## src/rtl/ctrl_pkg.sv

```systemverilog
`default_nettype none
// ============================================================================
// Module   : ctrl_pkg
// Purpose  : Shared encodings for the multi-cycle control unit.
// Revision : 1.0  initial release
// ============================================================================
package ctrl_pkg;

  localparam logic [2:0] ST_IDLE   = 3'd0;
  localparam logic [2:0] ST_FETCH  = 3'd1;
  localparam logic [2:0] ST_DECODE = 3'd2;
  localparam logic [2:0] ST_EXEC   = 3'd3;
  localparam logic [2:0] ST_MEM    = 3'd4;
  localparam logic [2:0] ST_WB     = 3'd5;
  localparam logic [2:0] ST_HALT   = 3'd6;

  typedef enum logic [2:0] {
    CLS_RTYPE  = 3'd0,
    CLS_IMM    = 3'd1,
    CLS_SHIFT  = 3'd2,
    CLS_LOAD   = 3'd3,
    CLS_STORE  = 3'd4,
    CLS_BRANCH = 3'd5,
    CLS_NONE   = 3'd6
  } op_class_e;

  localparam logic [5:0] OP_RTYPE      = 6'b000000;
  localparam logic [5:0] OP_IMM        = 6'b000001;
  localparam logic [5:0] OP_SHIFT      = 6'b000010;
  localparam logic [5:0] OP_LOAD       = 6'b000011;
  localparam logic [5:0] OP_STORE      = 6'b000100;
  localparam logic [2:0] OP_BRANCH_GRP = 3'b001;

  localparam logic [1:0] ALU_ADD   = 2'b00;
  localparam logic [1:0] ALU_SUB   = 2'b01;
  localparam logic [1:0] ALU_FN_R  = 2'b10;
  localparam logic [1:0] ALU_FN_I  = 2'b11;

  localparam logic [1:0] SRC_REG    = 2'b00;
  localparam logic [1:0] SRC_IMM    = 2'b01;
  localparam logic [1:0] SRC_OFFSET = 2'b10;
  localparam logic [1:0] SRC_SHAMT  = 2'b11;

  function automatic logic is_mem_class(input op_class_e cls);
    return (cls == CLS_LOAD) || (cls == CLS_STORE);
  endfunction

endpackage
`default_nettype wire

```

## src/rtl/op_class_decode.sv

```systemverilog
`default_nettype none
// ============================================================================
// Module   : op_class_decode
// Purpose  : Combinational opcode/function classifier with illegal/NOP flags.
// Revision : 1.0  initial release
// ============================================================================
module op_class_decode
  import ctrl_pkg::*;
(
  input  logic [5:0]  op,
  input  logic [10:0] fn,
  output op_class_e   op_class,
  output logic        illegal,
  output logic        nop
);

  always_comb begin
    op_class = CLS_NONE;
    illegal  = 1'b0;
    nop      = 1'b0;
    if (op[5:3] == OP_BRANCH_GRP) begin
      op_class = CLS_BRANCH;
    end else begin
      case (op)
        OP_RTYPE: begin
          op_class = CLS_RTYPE;
          // R-type with an all-zero function field retires without writeback
          nop      = (fn == 11'd0);
        end
        OP_IMM:   op_class = CLS_IMM;
        OP_SHIFT: op_class = CLS_SHIFT;
        OP_LOAD:  op_class = CLS_LOAD;
        OP_STORE: op_class = CLS_STORE;
        default:  illegal  = 1'b1;
      endcase
    end
  end

endmodule
`default_nettype wire

```

## src/rtl/multicycle_ctrl.sv

```systemverilog
`default_nettype none
// ============================================================================
// Module   : multicycle_ctrl
// Purpose  : Sequences one instruction at a time through FETCH..WB and drives
//            the datapath control bus, with halt, illegal-op and mem timeout.
// Revision : 1.0  initial release
// ============================================================================
module multicycle_ctrl
  import ctrl_pkg::*;
#(
  parameter int MEM_TIMEOUT = 15,
  parameter int CNT_W       = 16
) (
  input  logic             clk,
  input  logic             rst,
  input  logic             start,
  input  logic             halt_req,
  input  logic [5:0]       op,
  input  logic [10:0]      fn,
  input  logic             mem_ready,
  output logic             ir_load,
  output logic             pc_write,
  output logic [1:0]       alu_op,
  output logic [1:0]       alu_src,
  output logic             mem_read,
  output logic             mem_write,
  output logic             reg_write,
  output logic             mem_to_reg,
  output logic             branch_instr,
  output logic             busy,
  output logic             halted,
  output logic             err_illegal,
  output logic             err_timeout,
  output logic [CNT_W-1:0] retired
);

  localparam logic [7:0] WAIT_LAST = 8'(MEM_TIMEOUT - 1);

  logic [2:0]       r_state;
  logic [2:0]       w_next_state;
  logic [2:0]       w_after_retire;
  op_class_e        r_class;
  op_class_e        w_dec_class;
  logic             r_nop;
  logic             w_dec_nop;
  logic             w_dec_illegal;
  logic [7:0]       r_wait;
  logic             w_wait_expired;
  logic             w_timeout;
  logic             r_err_illegal;
  logic             r_err_timeout;
  logic [CNT_W-1:0] r_retired;

  op_class_decode u_op_class_decode (
    .op       (op),
    .fn       (fn),
    .op_class (w_dec_class),
    .illegal  (w_dec_illegal),
    .nop      (w_dec_nop)
  );

  assign w_wait_expired = (r_wait == WAIT_LAST);
  assign w_timeout      = (r_state == ST_MEM) && !mem_ready && w_wait_expired;
  assign w_after_retire = halt_req ? ST_HALT : ST_FETCH;

  always_comb begin
    w_next_state = r_state;
    case (r_state)
      ST_IDLE: begin
        if (halt_req)   w_next_state = ST_HALT;
        else if (start) w_next_state = ST_FETCH;
      end
      ST_FETCH:  w_next_state = ST_DECODE;
      ST_DECODE: w_next_state = w_dec_illegal ? ST_HALT : ST_EXEC;
      ST_EXEC: begin
        if (r_class == CLS_BRANCH)      w_next_state = w_after_retire;
        else if (is_mem_class(r_class)) w_next_state = ST_MEM;
        else                            w_next_state = ST_WB;
      end
      ST_MEM: begin
        if (mem_ready)
          w_next_state = (r_class == CLS_LOAD) ? ST_WB : w_after_retire;
        else if (w_wait_expired)
          w_next_state = ST_HALT;
      end
      ST_WB:   w_next_state = w_after_retire;
      ST_HALT: w_next_state = ST_HALT;
      default: w_next_state = ST_IDLE;
    endcase
  end

  always_comb begin
    ir_load      = 1'b0;
    pc_write     = 1'b0;
    alu_op       = ALU_ADD;
    alu_src      = SRC_REG;
    mem_read     = 1'b0;
    mem_write    = 1'b0;
    reg_write    = 1'b0;
    mem_to_reg   = 1'b0;
    branch_instr = 1'b0;
    case (r_state)
      ST_FETCH: ir_load = 1'b1;
      ST_EXEC: begin
        case (r_class)
          CLS_RTYPE: alu_op = ALU_FN_R;
          CLS_IMM: begin
            alu_op  = ALU_FN_I;
            alu_src = SRC_IMM;
          end
          CLS_SHIFT: begin
            alu_op  = ALU_FN_R;
            alu_src = SRC_SHAMT;
          end
          CLS_LOAD, CLS_STORE: alu_src = SRC_OFFSET;
          CLS_BRANCH: begin
            alu_op       = ALU_SUB;
            branch_instr = 1'b1;
            pc_write     = 1'b1;
          end
          default: ;
        endcase
      end
      ST_MEM: begin
        // address computation stays on the bus for the whole access
        alu_src   = SRC_OFFSET;
        mem_read  = (r_class == CLS_LOAD);
        mem_write = (r_class == CLS_STORE);
        pc_write  = (r_class == CLS_STORE) && mem_ready;
      end
      ST_WB: begin
        reg_write  = !r_nop;
        mem_to_reg = (r_class == CLS_LOAD);
        pc_write   = 1'b1;
      end
      default: ;
    endcase
  end

  always_ff @(posedge clk) begin
    if (rst) begin
      r_state       <= ST_IDLE;
      r_class       <= CLS_NONE;
      r_nop         <= 1'b0;
      r_wait        <= 8'd0;
      r_err_illegal <= 1'b0;
      r_err_timeout <= 1'b0;
      r_retired     <= '0;
    end else begin
      r_state <= w_next_state;
      if (r_state == ST_DECODE) begin
        r_class <= w_dec_class;
        r_nop   <= w_dec_nop;
      end
      if ((r_state == ST_MEM) && !mem_ready) r_wait <= r_wait + 8'd1;
      else                                   r_wait <= 8'd0;
      if ((r_state == ST_DECODE) && w_dec_illegal) r_err_illegal <= 1'b1;
      if (w_timeout) r_err_timeout <= 1'b1;
      if (pc_write)  r_retired     <= r_retired + 1'b1;
    end
  end

  assign busy        = (r_state != ST_IDLE) && (r_state != ST_HALT);
  assign halted      = (r_state == ST_HALT);
  assign err_illegal = r_err_illegal;
  assign err_timeout = r_err_timeout;
  assign retired     = r_retired;

endmodule
`default_nettype wire
```

## config.mk

```make
export PLATFORM = asap7
export DESIGN_NAME = multicycle_ctrl
export DESIGN_NICKNAME = d
export VERILOG_FILES = /design/src/rtl/ctrl_pkg.sv /design/src/rtl/op_class_decode.sv /design/src/rtl/multicycle_ctrl.sv
export SDC_FILE = /design/constraint.sdc
export NUM_CORES = 1
export LEC_CHECK = 0
export BUFFER_PORTS_ARGS = -buffer_cell BUFx2_ASAP7_75t_R
export CORE_AREA = 1 1 10.9 11.1
export CORNER = BC
export DETAILED_ROUTE_END_ITERATION = 7
export DIE_AREA = 0 0 11.9 12.1
export GPL_TIMING_DRIVEN = 0
export PLACE_DENSITY = 0.53
export SLEW_MARGIN = 5
export SYNTH_ARGS = -nofsm -noshare
export SYNTH_HDL_FRONTEND = slang
export SYNTH_HIERARCHICAL = 1
export SYNTH_MINIMUM_KEEP_SIZE = 0
export SYNTH_SLANG_ARGS = --single-unit
export TNS_END_PERCENT = 100
```

## constraint.sdc

```tcl
# times in ps, capacitances in fF
create_clock -name clk -period 257 [get_ports clk]
set_input_delay 38.55 -clock clk [delete_from_list [all_inputs] [get_ports clk]]
set_output_delay 38.55 -clock clk [all_outputs]
set_load 2 [all_outputs]
```

==> Word-level counts from Yosys, hierarchy flattened <==
Cells that the tools add are included.
{ "op_classes": {"addsub": 2, "eq_ne": 20, "muxes": 28, "bitwise_logic": 1, "n_reduce_logical": 18} }
{ "op_table": {"columns": ["op", "n"], "rows": [
  ["2-to-1 mux 3 bit", 9],
  ["one-hot mux 3 bit (7 select lines)", 1],
  ["adder 16 x 1 -> 16 bit, second input constant", 1],
  ["equality test 3 bit, second input constant", 5],
  ["one-hot mux 3 bit (5 select lines)", 1],
  ["equality test 3 x 2 -> 1 bit, second input constant", 4],
  ["equality test 6 x 2 -> 1 bit, second input constant", 2],
  ["2-to-1 mux 1 bit", 12],
  ["one-hot mux 2 bit (3 select lines)", 2],
  ["logical NOT 11 bit", 1],
  ["equality test 3 x 1 -> 1 bit, second input constant", 3],
  ["inequality test 3 bit, second input constant", 3],
  ["adder 8 x 1 -> 8 bit, second input constant", 1],
  ["equality test 8 x 4 -> 1 bit, second input constant", 1],
  ["equality test 6 x 1 -> 1 bit, second input constant", 1],
  ["equality test 6 x 3 -> 1 bit, second input constant", 1],
  ["logical NOT 3 bit", 2],
  ["logical NOT 6 bit", 1],
  ["OR reduction 2 bit", 3],
  ["logical AND 1 bit", 5],
  ["OR reduction 5 bit", 1],
  ["one-hot mux 2 bit (2 select lines)", 1],
  ["one-hot mux 1 bit (3 select lines)", 1],
  ["nonzero test 3 bit", 1],
  ["5 further kinds", 6]
]} }
{ "totals": {"reg_bits": 33, "in_bits": 22, "out_inout_bits": 31, "wordCells": 76} }

==> Logic depth before layout (Yosys ltp) <==
Gate-level depths: netlist of run 1.
{ "depth": {"word_depth": 6, "mapped_depth": 8} }

==> Modules after synthesis <==
The synthesis of run 1 kept the hierarchy.
{ "by_module_without_submodules": {"columns": ["module", "instances", "cells_each", "area_per_inst_um2", "seq_area_each_um2"], "rows": [
  ["multicycle_ctrl", 1, 217, 26.900, 9.623],
  ["op_class_decode", 1, 14, 1.458, 0.000]
]} }

==> Worst setup path after synthesis of run 1 <==
No wires, ideal clock.
{ "synth_path": {"path_kind": "register to register", "start": "register r_state[1]", "end": "register r_retired[3], in the netlist retired[3]", "t_arrival_ps": 189.7, "t_required_ps": 241.8, "path_slack_ps": 52.0, "stages_incl_launch_ff": 9, "n_path_buf": 3, "period_less_slack_ps": 205.0, "cell_sequence": "DFFHQNx1 BUFx3 INVx1 AND3x2 AOI221x1 BUFx6f BUFx12f OAI21x1 AND3x2"} }
{ "synth_between": {"elab_chain_len": 2} }
{ "synth_lines": {"columns": ["element", "line", "rtl"], "rows": [
  ["from (decl)", "multicycle_ctrl.sv:39", "logic [2:0] r_state;"],
  ["from (signal assigned)", "multicycle_ctrl.sv:150", "r_state <= w_next_state;"],
  ["equality test 3 bit / equality test 3 x 2 -> 1 bit (equally long branches)", "multicycle_ctrl.sv:102", "case (r_state)"],
  ["one-hot mux 1 bit (3 select lines) *", "multicycle_ctrl.sv:102", null],
  ["to (signal assigned)", "multicycle_ctrl.sv:159", "if (pc_write) r_retired <= r_retired + 1'b1;"],
  ["to (decl)", "multicycle_ctrl.sv:52", "logic [CNT_W-1:0] r_retired;"]
]} }
Every way passes the cells marked *; elsewhere a longest branch is shown, timed or not.
A chain may end at the register's enable or synchronous reset.

==> Final worst setup path of run 1 <==
{ "layout_path": {"start": "register r_state[1]", "end": "output port alu_src[0]"} }
{ "layout_between": {"elab_chain_len": 2} }
{ "layout_lines": {"columns": ["element", "line", "rtl"], "rows": [
  ["equality test 3 bit / equality test 3 x 2 -> 1 bit (equally long branches)", "multicycle_ctrl.sv:102", null],
  ["one-hot mux 2 bit (2 select lines) *", "multicycle_ctrl.sv:102", null],
  ["to (decl)", "multicycle_ctrl.sv:24", "output logic [1:0] alu_src,"]
]} }
Marked as above.

==> results of run 1 <==
[path summary, 6_finish.rpt]
check / end / slack (ps) / from
max reg2reg: retired[10]$_SDFFE_PP0P_ / 37 / r_state[1]$_SDFFE_PP0P_
min: retired[11]$_SDFFE_PP0P_ / 21 / rst
max: alu_src[0] / 10 / r_state[1]$_SDFFE_PP0P_
min reg2reg: retired[14]$_SDFFE_PP0P_ / 40 / retired[14]$_SDFFE_PP0P_
[worst max-delay path: cells and delay by family, from the launching register on]
kind / cells / cell delay (ps)
buf+inv: 4 / 64
flops: 1 / 41
compound gates: 2 / 37
simple gates: 1 / 29
[power groups by stage]
stage	sequential, mW	clock, mW	combinational [mW]
floorplan	0.244	0	0.240
global placement	0.244	0	0.290
global route	0.237	0.112	0.309
CTS	0.236	0.107	0.293
detailed placement	0.245	0	0.289
finish	0.236	0.104	0.296
[sequential cells by signal, indices dropped and copies added, names as in the netlist]
name / count
r_nop: 1
retired: 16
r_wait: 8
r_class: 3
r_state: 3
err_timeout: 1
err_illegal: 1
[kinds of logic after synthesis]
kind of cell    Yosys count  share of synthesized area
simple gates             99                     0.3352
xor+xnor                  4                    0.02262
flops                    33                     0.3393
buf+inv                  44                     0.1003
compound gates           51                     0.2026
[what timing repair did]
action / CTS / global route
setup buffers: 1 / 1
cloned: 0 / 0
endpoints found under the setup margin: 1 / 1
[cells in the final DEF, fill, tap and decap left out, types with 5 or more instances in the layout]
cell                  netlist  routed
AND2x2_ASAP7_75t_R          7       7
AND3x1_ASAP7_75t_R         17      17
AND3x2_ASAP7_75t_R          5       5
AO21x1_ASAP7_75t_R         13      13
BUFx2_ASAP7_75t_R           5      62
BUFx3_ASAP7_75t_R           4       6
DFFHQNx1_ASAP7_75t_R       33      33
INVx1_ASAP7_75t_R          28      28
NAND2x1_ASAP7_75t_R        11      11
NOR2x1_ASAP7_75t_R         10      10
OA211x2_ASAP7_75t_R        10      10
OA21x2_ASAP7_75t_R          7       7
OAI21x1_ASAP7_75t_R        11      11
OR2x2_ASAP7_75t_R          11      11
OR3x1_ASAP7_75t_R          14      14
OR4x1_ASAP7_75t_R          10      10
[layer usage]
layer | part of all wire | vias to the layer above | wire length [um]
M1 | - | 921 | -
M2 | 0.41 | 1149 | 249
M3 | 0.43 | 122 | 257
M4 | 0.13 | 18 | 76
M5 | 0.030 | 0 | 18
M6 | 0 | 0 | 0
M7 | 0 | - | 0
[metrics by stage]
| stage | hold WS, ps | util | worst slack (ps) | instances |
|---|---|---|---|---|
| after floorplan | 37.56 | - | 52.04 | 231 |
| after global placement | 39.67 | 0.3487 | 38.60 | 356 |
| after detailed placement | 40.07 | 0.3487 | 37.68 | 356 |
| after CTS | 19.84 | 0.3552 | 6.497 | 364 |
| after global routing | 20.65 | 0.3561 | 2.959 | 365 |
| final | 20.81 | 0.3561 | 9.576 | 365 |
[final cells by class]
cell class                 instances  area [um^2]  area share
multi-input combinational        154        15.89      0.4545
tap                               74        2.158     0.06172
timing repair buffer              53        3.893      0.1113
clock buffer                       7       0.5540     0.01585
sequential                        33        9.623      0.2752
inverter                          31        1.429     0.04087
buffer                            13        1.414     0.04045
==> results.py, run 1 <==
metrics = {
    "min_path": {
        "holdPathStages": 2,
        "hp-class": "primary input to register",
    },
    "clock_network": {
        "post_cts_resized": 0,
        "ctsHtreeMaxLevel": 2,
        "clkSlewWorstSetupHoldPaths_ps": 22,
        "hold_buffers": 0,
        "number_of_clock_sinks_seen_by_cts": 33,
        "worst_case_clock_buffer_depth": 2,
        "tritoncts": "done",
        "cts_root_buf": "BUFx2_ASAP7_75t_R",
        "cts_buffers": 5,
        "clock_latency_on_the_worst_skew_pair_ps": 37,
    },
    "placed_design": {
        "post_dp_cell_area_um2": 34.23,
        "routabilityCongestion": 0.5067,
        "buffer_ports.inserted": 51,
        "detail_placement_hpwl_um": 457.6,
    },
    "timing": {
        "achievable-frequency_ghz": 4.042,
        "tightest_slew_ps": 48.66,
        "report.final.hold_viol_count": 0,
        "grt_setup_unrepaired": "false",
        "fin_skew_ps": 3.079,
        "timing_max_transition_violations_final": 0,
        "setup-violations-final": 0,
        "final.period_utilization": 0.9627,
        "totalNegativeSetupSlack_ps": 0,
        "finalCriticalPeriod_ps": 247.4,
        "slew_headroom": 0.8479,
    },
    "power": {
        "power.switching_fraction": 0.3532,
        "p_sw_mw": 0.2245,
        "cellInternalPower_mw": 0.4111,
        "vdd_ir_drop_max_mv": 3.784,
        "proportion_of_power_drawn_by_the_clock_network": 0.163,
        "p_leak_nw": 22.45,
        "share_comb_of_total_power": 0.466,
        "seq_power_share": 0.371,
        "powerDensity_nw_per_um2": 18180,
        "total_power_mw": 0.6357,
    },
    "cells_and_area": {
        "finalNetCount": 313,
        "num-fill-cells": 526,
        "postLayoutCellArea_um2": 34.96,
        "drive_above_1_share": 0.4330,
        "areaGrowthSynthToFinish_pct": 23.29,
        "final_antenna_diode_count": 0,
    },
    "global_routing": {
        "busiest_layer": "M2",
        "m3_usage": 0.09037,
        "grt_util_m4": 0.02818,
        "track_usage": 0.05156,
        "global_route_wire_length_before_repair_um": 961,
        "largest_net_degree_at_the_start_of_global_routing": 11,
        "grt_pass1_vias": 2051,
        "grt_remaining_overflow": 0,
        "gr_m2_demand_resource": 0.1218,
    },
    "setup_path": {
        "cp_data_required_time_ps": 218,
        "worst_r2r_path_depth": 8,
        "timing.critical_path.cells": "BUFx3 > INVx1 > AND3x2 > OA211x2 > BUFx2 > OA21x2 > BUFx2",
        "cp-start-kind": "register",
        "worst_path_largest_cell_delay_ps": 41,
        "critical_path.endpoint_type": "output port",
        "crit_path_max_fanout": 10,
        "timing.critical_path.slowest_stage_cell": "DFFHQNx1_ASAP7_75t_R",
        "critPathMostFrequentCell": "BUFx2_ASAP7_75t_R",
        "path_class": "register to output port",
        "wp_data_arrival_ps": 209,
    },
    "synthesis": {
        "synth_area_per_cell_um2": 0.1228,
        "ys_seq_area_frac": 0.3393,
        "yosysWarnings": 33,
        "synthesis.area_um2": 28.36,
        "synth_top_cells_by_area": "DFFHQNx1_ASAP7_75t_R, AND3x1_ASAP7_75t_R, OAI21x1_ASAP7_75t_R, INVx1_ASAP7_75t_R, OR3x1_ASAP7_75t_R",
        "mappedNetlistNets": 253,
        "yosysMostFrequentCell": "DFFHQNx1_ASAP7_75t_R",
        "synth_top_flop_cell": "DFFHQNx1_ASAP7_75t_R",
        "synth.largest_area_cell": "DFFHQNx1_ASAP7_75t_R",
        "synth.distinct_cells": 37,
        "synthTopCellsByCount": "DFFHQNx1_ASAP7_75t_R, INVx1_ASAP7_75t_R, AND3x1_ASAP7_75t_R",
        "netlist.area_leader.share": 0.3393,
        "ys_seq_elements": 33,
        "synth_async_sr_flop_share": 0,
        "syn-instance-count": 231,
    },
    "drt": {
        "via_count": 2210,
        "ant_nets": 0,
        "routed_via_density": 6.055,
        "detail_route.wirelength_um": 602,
        "drc_errors": 0,
        "route.detailed.wl_per_inst_um": 1.649,
        "drt_pass1_iterations": 3,
        "drt_first_iter_violations": 50,
    },
    "floorplanning": {
        "die_h_um": 12.10,
        "start_util": 0.2888,
        "horizontal_extent_of_the_die_um": 11.90,
        "num_rows": 37,
        "pin_count": 53,
        "die-area_um2": 144.0,
        "core_region_area_um2": 98.18,
    },
    "run": {
        "max-cap-violations": 0,
    },
    "outcome": {
        "status": "finished clean",
    },
}
No activity file was read; power rests on OpenSTA's default activity.
==> run 2, diff against run 1 <==
--- a/config.mk
+++ b/config.mk
@@ -8,6 +8,7 @@
 export BUFFER_PORTS_ARGS = -buffer_cell BUFx2_ASAP7_75t_R
 export CORE_AREA = 1 1 10.9 11.1
 export CORNER = BC
+export CTS_BUF_LIST = BUFx4_ASAP7_75t_R BUFx8_ASAP7_75t_R
 export DETAILED_ROUTE_END_ITERATION = 7
 export DIE_AREA = 0 0 11.9 12.1
 export GPL_TIMING_DRIVEN = 0
==> run 2 against run 1 <==
Compared with the run above:
- clock-buffer cell count stayed put
- design area rose by 0.58%
- clock skew shrank 0.75 ps
- sequential power barely moved
- critical path depth is the same
- first-iteration DRC count shrank 24%
- critical endpoint unchanged
- worst hold slack got worse by 1.8 ps
- via count down 1.3%
- largest power group unchanged
- wire length increased by 0.50%
- die area unchanged
- combinational power about the same
- highest routed layer unchanged
==> results.py, run 2 (synthesis gave the netlist of run 1 again) <==
metrics = {
    "outcome": {
        "status": "finished clean",
    },
    "setup_path": {
        "critPathMostFrequentCell": "BUFx2_ASAP7_75t_R",
        "cp_data_required_time_ps": 218,
        "path_class": "register to output port",
        "critical_path.endpoint_type": "output port",
        "cp-start-kind": "register",
        "timing.critical_path.cells": "BUFx6f > INVx1 > AND3x2 > OA211x2 > BUFx2 > OA21x2 > BUFx2",
        "critical_path.reg2reg.startpoint": "r_state[1]$_SDFFE_PP0P_",
        "timing.critical_path.slowest_stage_cell": "DFFHQNx1_ASAP7_75t_R",
        "crit_path_max_fanout": 10,
        "wp_data_arrival_ps": 210,
        "worst_r2r_endpoint": "retired[10]$_SDFFE_PP0P_",
        "setup.reg_to_reg.worst_slack_ps": 40,
        "worst_path_largest_cell_delay_ps": 43,
        "worst_r2r_path_depth": 8,
        "cp_top_family": "buffers and inverters",
        "worst-path-buf-inv": 4,
    },
    "clock_network": {
        "clkSlewWorstSetupHoldPaths_ps": 15,
        "number_of_clock_sinks_seen_by_cts": 33,
        "worst_case_clock_buffer_depth": 2,
        "cts_buffers": 5,
        "ctsHtreeMaxLevel": 2,
        "cts_root_buf": "BUFx4_ASAP7_75t_R",
        "clock_latency_on_the_worst_skew_pair_ps": 41,
        "tritoncts": "done",
    },
    "global_routing": {
        "busiest_layer": "M2",
        "grt_pass1_vias": 2052,
        "m3_usage": 0.09058,
        "global_route_wire_length_before_repair_um": 960,
        "gr_m2_demand_resource": 0.1213,
        "grt_util_m4": 0.02818,
        "largest_net_degree_at_the_start_of_global_routing": 11,
        "track_usage": 0.05151,
        "grt_remaining_overflow": 0,
    },
    "power": {
        "powerDensity_nw_per_um2": 19010,
        "p_leak_nw": 22.71,
        "vdd_ir_drop_max_mv": 3.965,
    },
    "min_path": {
        "hp-class": "primary input to register",
        "holdPathStages": 2,
        "whs_endpoint": "retired[11]$_SDFFE_PP0P_",
        "hold_path_startpoint": "rst",
    },
    "timing": {
        "hold_slack_ps": 19.06,
        "slew_headroom": 0.8438,
        "achievable-frequency_ghz": 4.031,
        "fin_skew_ps": 2.329,
        "final.period_utilization": 0.9653,
        "setup-violations-final": 0,
        "tightest_slew_ps": 50.00,
        "totalNegativeSetupSlack_ps": 0,
        "timing_max_transition_violations_final": 0,
        "finalCriticalPeriod_ps": 248.1,
        "grt_setup_unrepaired": "false",
        "report.final.hold_viol_count": 0,
    },
    "cells_and_area": {
        "most-common-layout-cells": "BUFx2_ASAP7_75t_R, DFFHQNx1_ASAP7_75t_R, INVx1_ASAP7_75t_R",
        "final_common_cell": "BUFx2_ASAP7_75t_R",
        "final_antenna_diode_count": 0,
        "layout.cells.non_filler": 364,
        "largest_reg_flops": 16,
        "areaGrowthSynthToFinish_pct": 24.01,
        "drive_above_1_share": 0.4310,
        "finalNetCount": 312,
    },
    "placed_design": {
        "placed_cells": 356,
        "detail_placement_hpwl_um": 457.6,
        "buffer_ports.inserted": 51,
        "routabilityCongestion": 0.5067,
    },
    "floorplanning": {
        "die_h_um": 12.10,
        "core_region_area_um2": 98.18,
        "start_util": 0.2888,
        "num_rows": 37,
        "pin_count": 53,
        "horizontal_extent_of_the_die_um": 11.90,
        "die-area_um2": 144.0,
    },
    "drt": {
        "route.detailed.wl_per_inst_um": 1.662,
        "detail_route.wirelength_um": 605,
        "drt_first_iter_violations": 38,
        "drc_errors": 0,
        "drt_pass1_iterations": 3,
        "via_count": 2182,
        "ant_nets": 0,
        "routed_via_density": 5.995,
    },
    "run": {
        "max-cap-violations": 0,
    },
}
==> run 2: cell types whose count changed in the layout (fill, tap and decap cells not counted) <==
cell,delta
BUFx8_ASAP7_75t_R,+1
BUFx6f_ASAP7_75t_R,+1
BUFx4f_ASAP7_75t_R,-1
BUFx2_ASAP7_75t_R,-6
BUFx4_ASAP7_75t_R,+6
BUFx3_ASAP7_75t_R,-2
==> run 2: power by group <==
group | total [mW] | switching [mW] | internal [mW]
logic | 0.294 | 0.150 | 0.144
registers | 0.238 | 0.0110 | 0.227
clock network | 0.136 | 0.0631 | 0.0731
total | 0.668 | 0.224 | 0.445
==> run 2: metal layers <==
| layer | up-vias | wire [um] |
|---|---|---|
| M3 | 115 | 257 |
| M4 | 18 | 76 |
| M6 | 0 | 0 |
| M7 | - | 0 |
| M2 | 1130 | 255 |
| M5 | 0 | 15 |
| M1 | 919 | - |
==> run 2: what timing repair did <==
item                                    in CTS  in global routing
endpoints found under the setup margin       1                  1
resized for setup                            0                  1
setup buffers                                1                  0
hold buffers                                 0                  0
==> run 2: worst max path at each step <==
stage,end,slack [ps],from,cells after the start
floorplan,retired[3]$_SDFFE_PP0P_,52,r_state[1]$_SDFFE_PP0P_,8
global placement,retired[6]$_SDFFE_PP0P_,39,r_state[1]$_SDFFE_PP0P_,8
detailed placement,retired[6]$_SDFFE_PP0P_,38,r_state[1]$_SDFFE_PP0P_,8
CTS,alu_src[0],5,r_state[1]$_SDFFE_PP0P_,7
global route,alu_src[0],2,r_state[1]$_SDFFE_PP0P_,7
finish,alu_src[0],9,r_state[1]$_SDFFE_PP0P_,7
==> run 2: layout make-up <==
class,count,area [um^2]
sequential,33,9.623
timing repair buffer,52,3.805
buffer,13,1.473
clock buffer,7,0.7873
fill,525,63.01
multi-input combinational,154,15.89
inverter,31,1.429
tap,74,2.158
==> run 2: worst reg2reg max path, stage delays in order, from the launching register on <==
cell                  delay (ps)
DFFHQNx1_ASAP7_75t_R          43
BUFx6f_ASAP7_75t_R            20
INVx1_ASAP7_75t_R             12
AND3x2_ASAP7_75t_R            29
AOI221x1_ASAP7_75t_R          29
INVx2_ASAP7_75t_R             13
BUFx3_ASAP7_75t_R             19
AND5x1_ASAP7_75t_R            31
AO21x2_ASAP7_75t_R            13
==> run 2: through the flow <==
stage          utilization  power [mW]  worst slack, ps  area, um^2
2_1_floorplan            -      0.4831            52.04       28.36
3_3_place_gp        0.3487      0.5339            38.60       34.23
3_5_place_dp        0.3487      0.5340            37.68       34.23
4_1_cts             0.3576      0.6698            5.123       35.11
5_1_grt             0.3582      0.6909            2.294       35.17
6_report            0.3582      0.6684            8.906       35.17
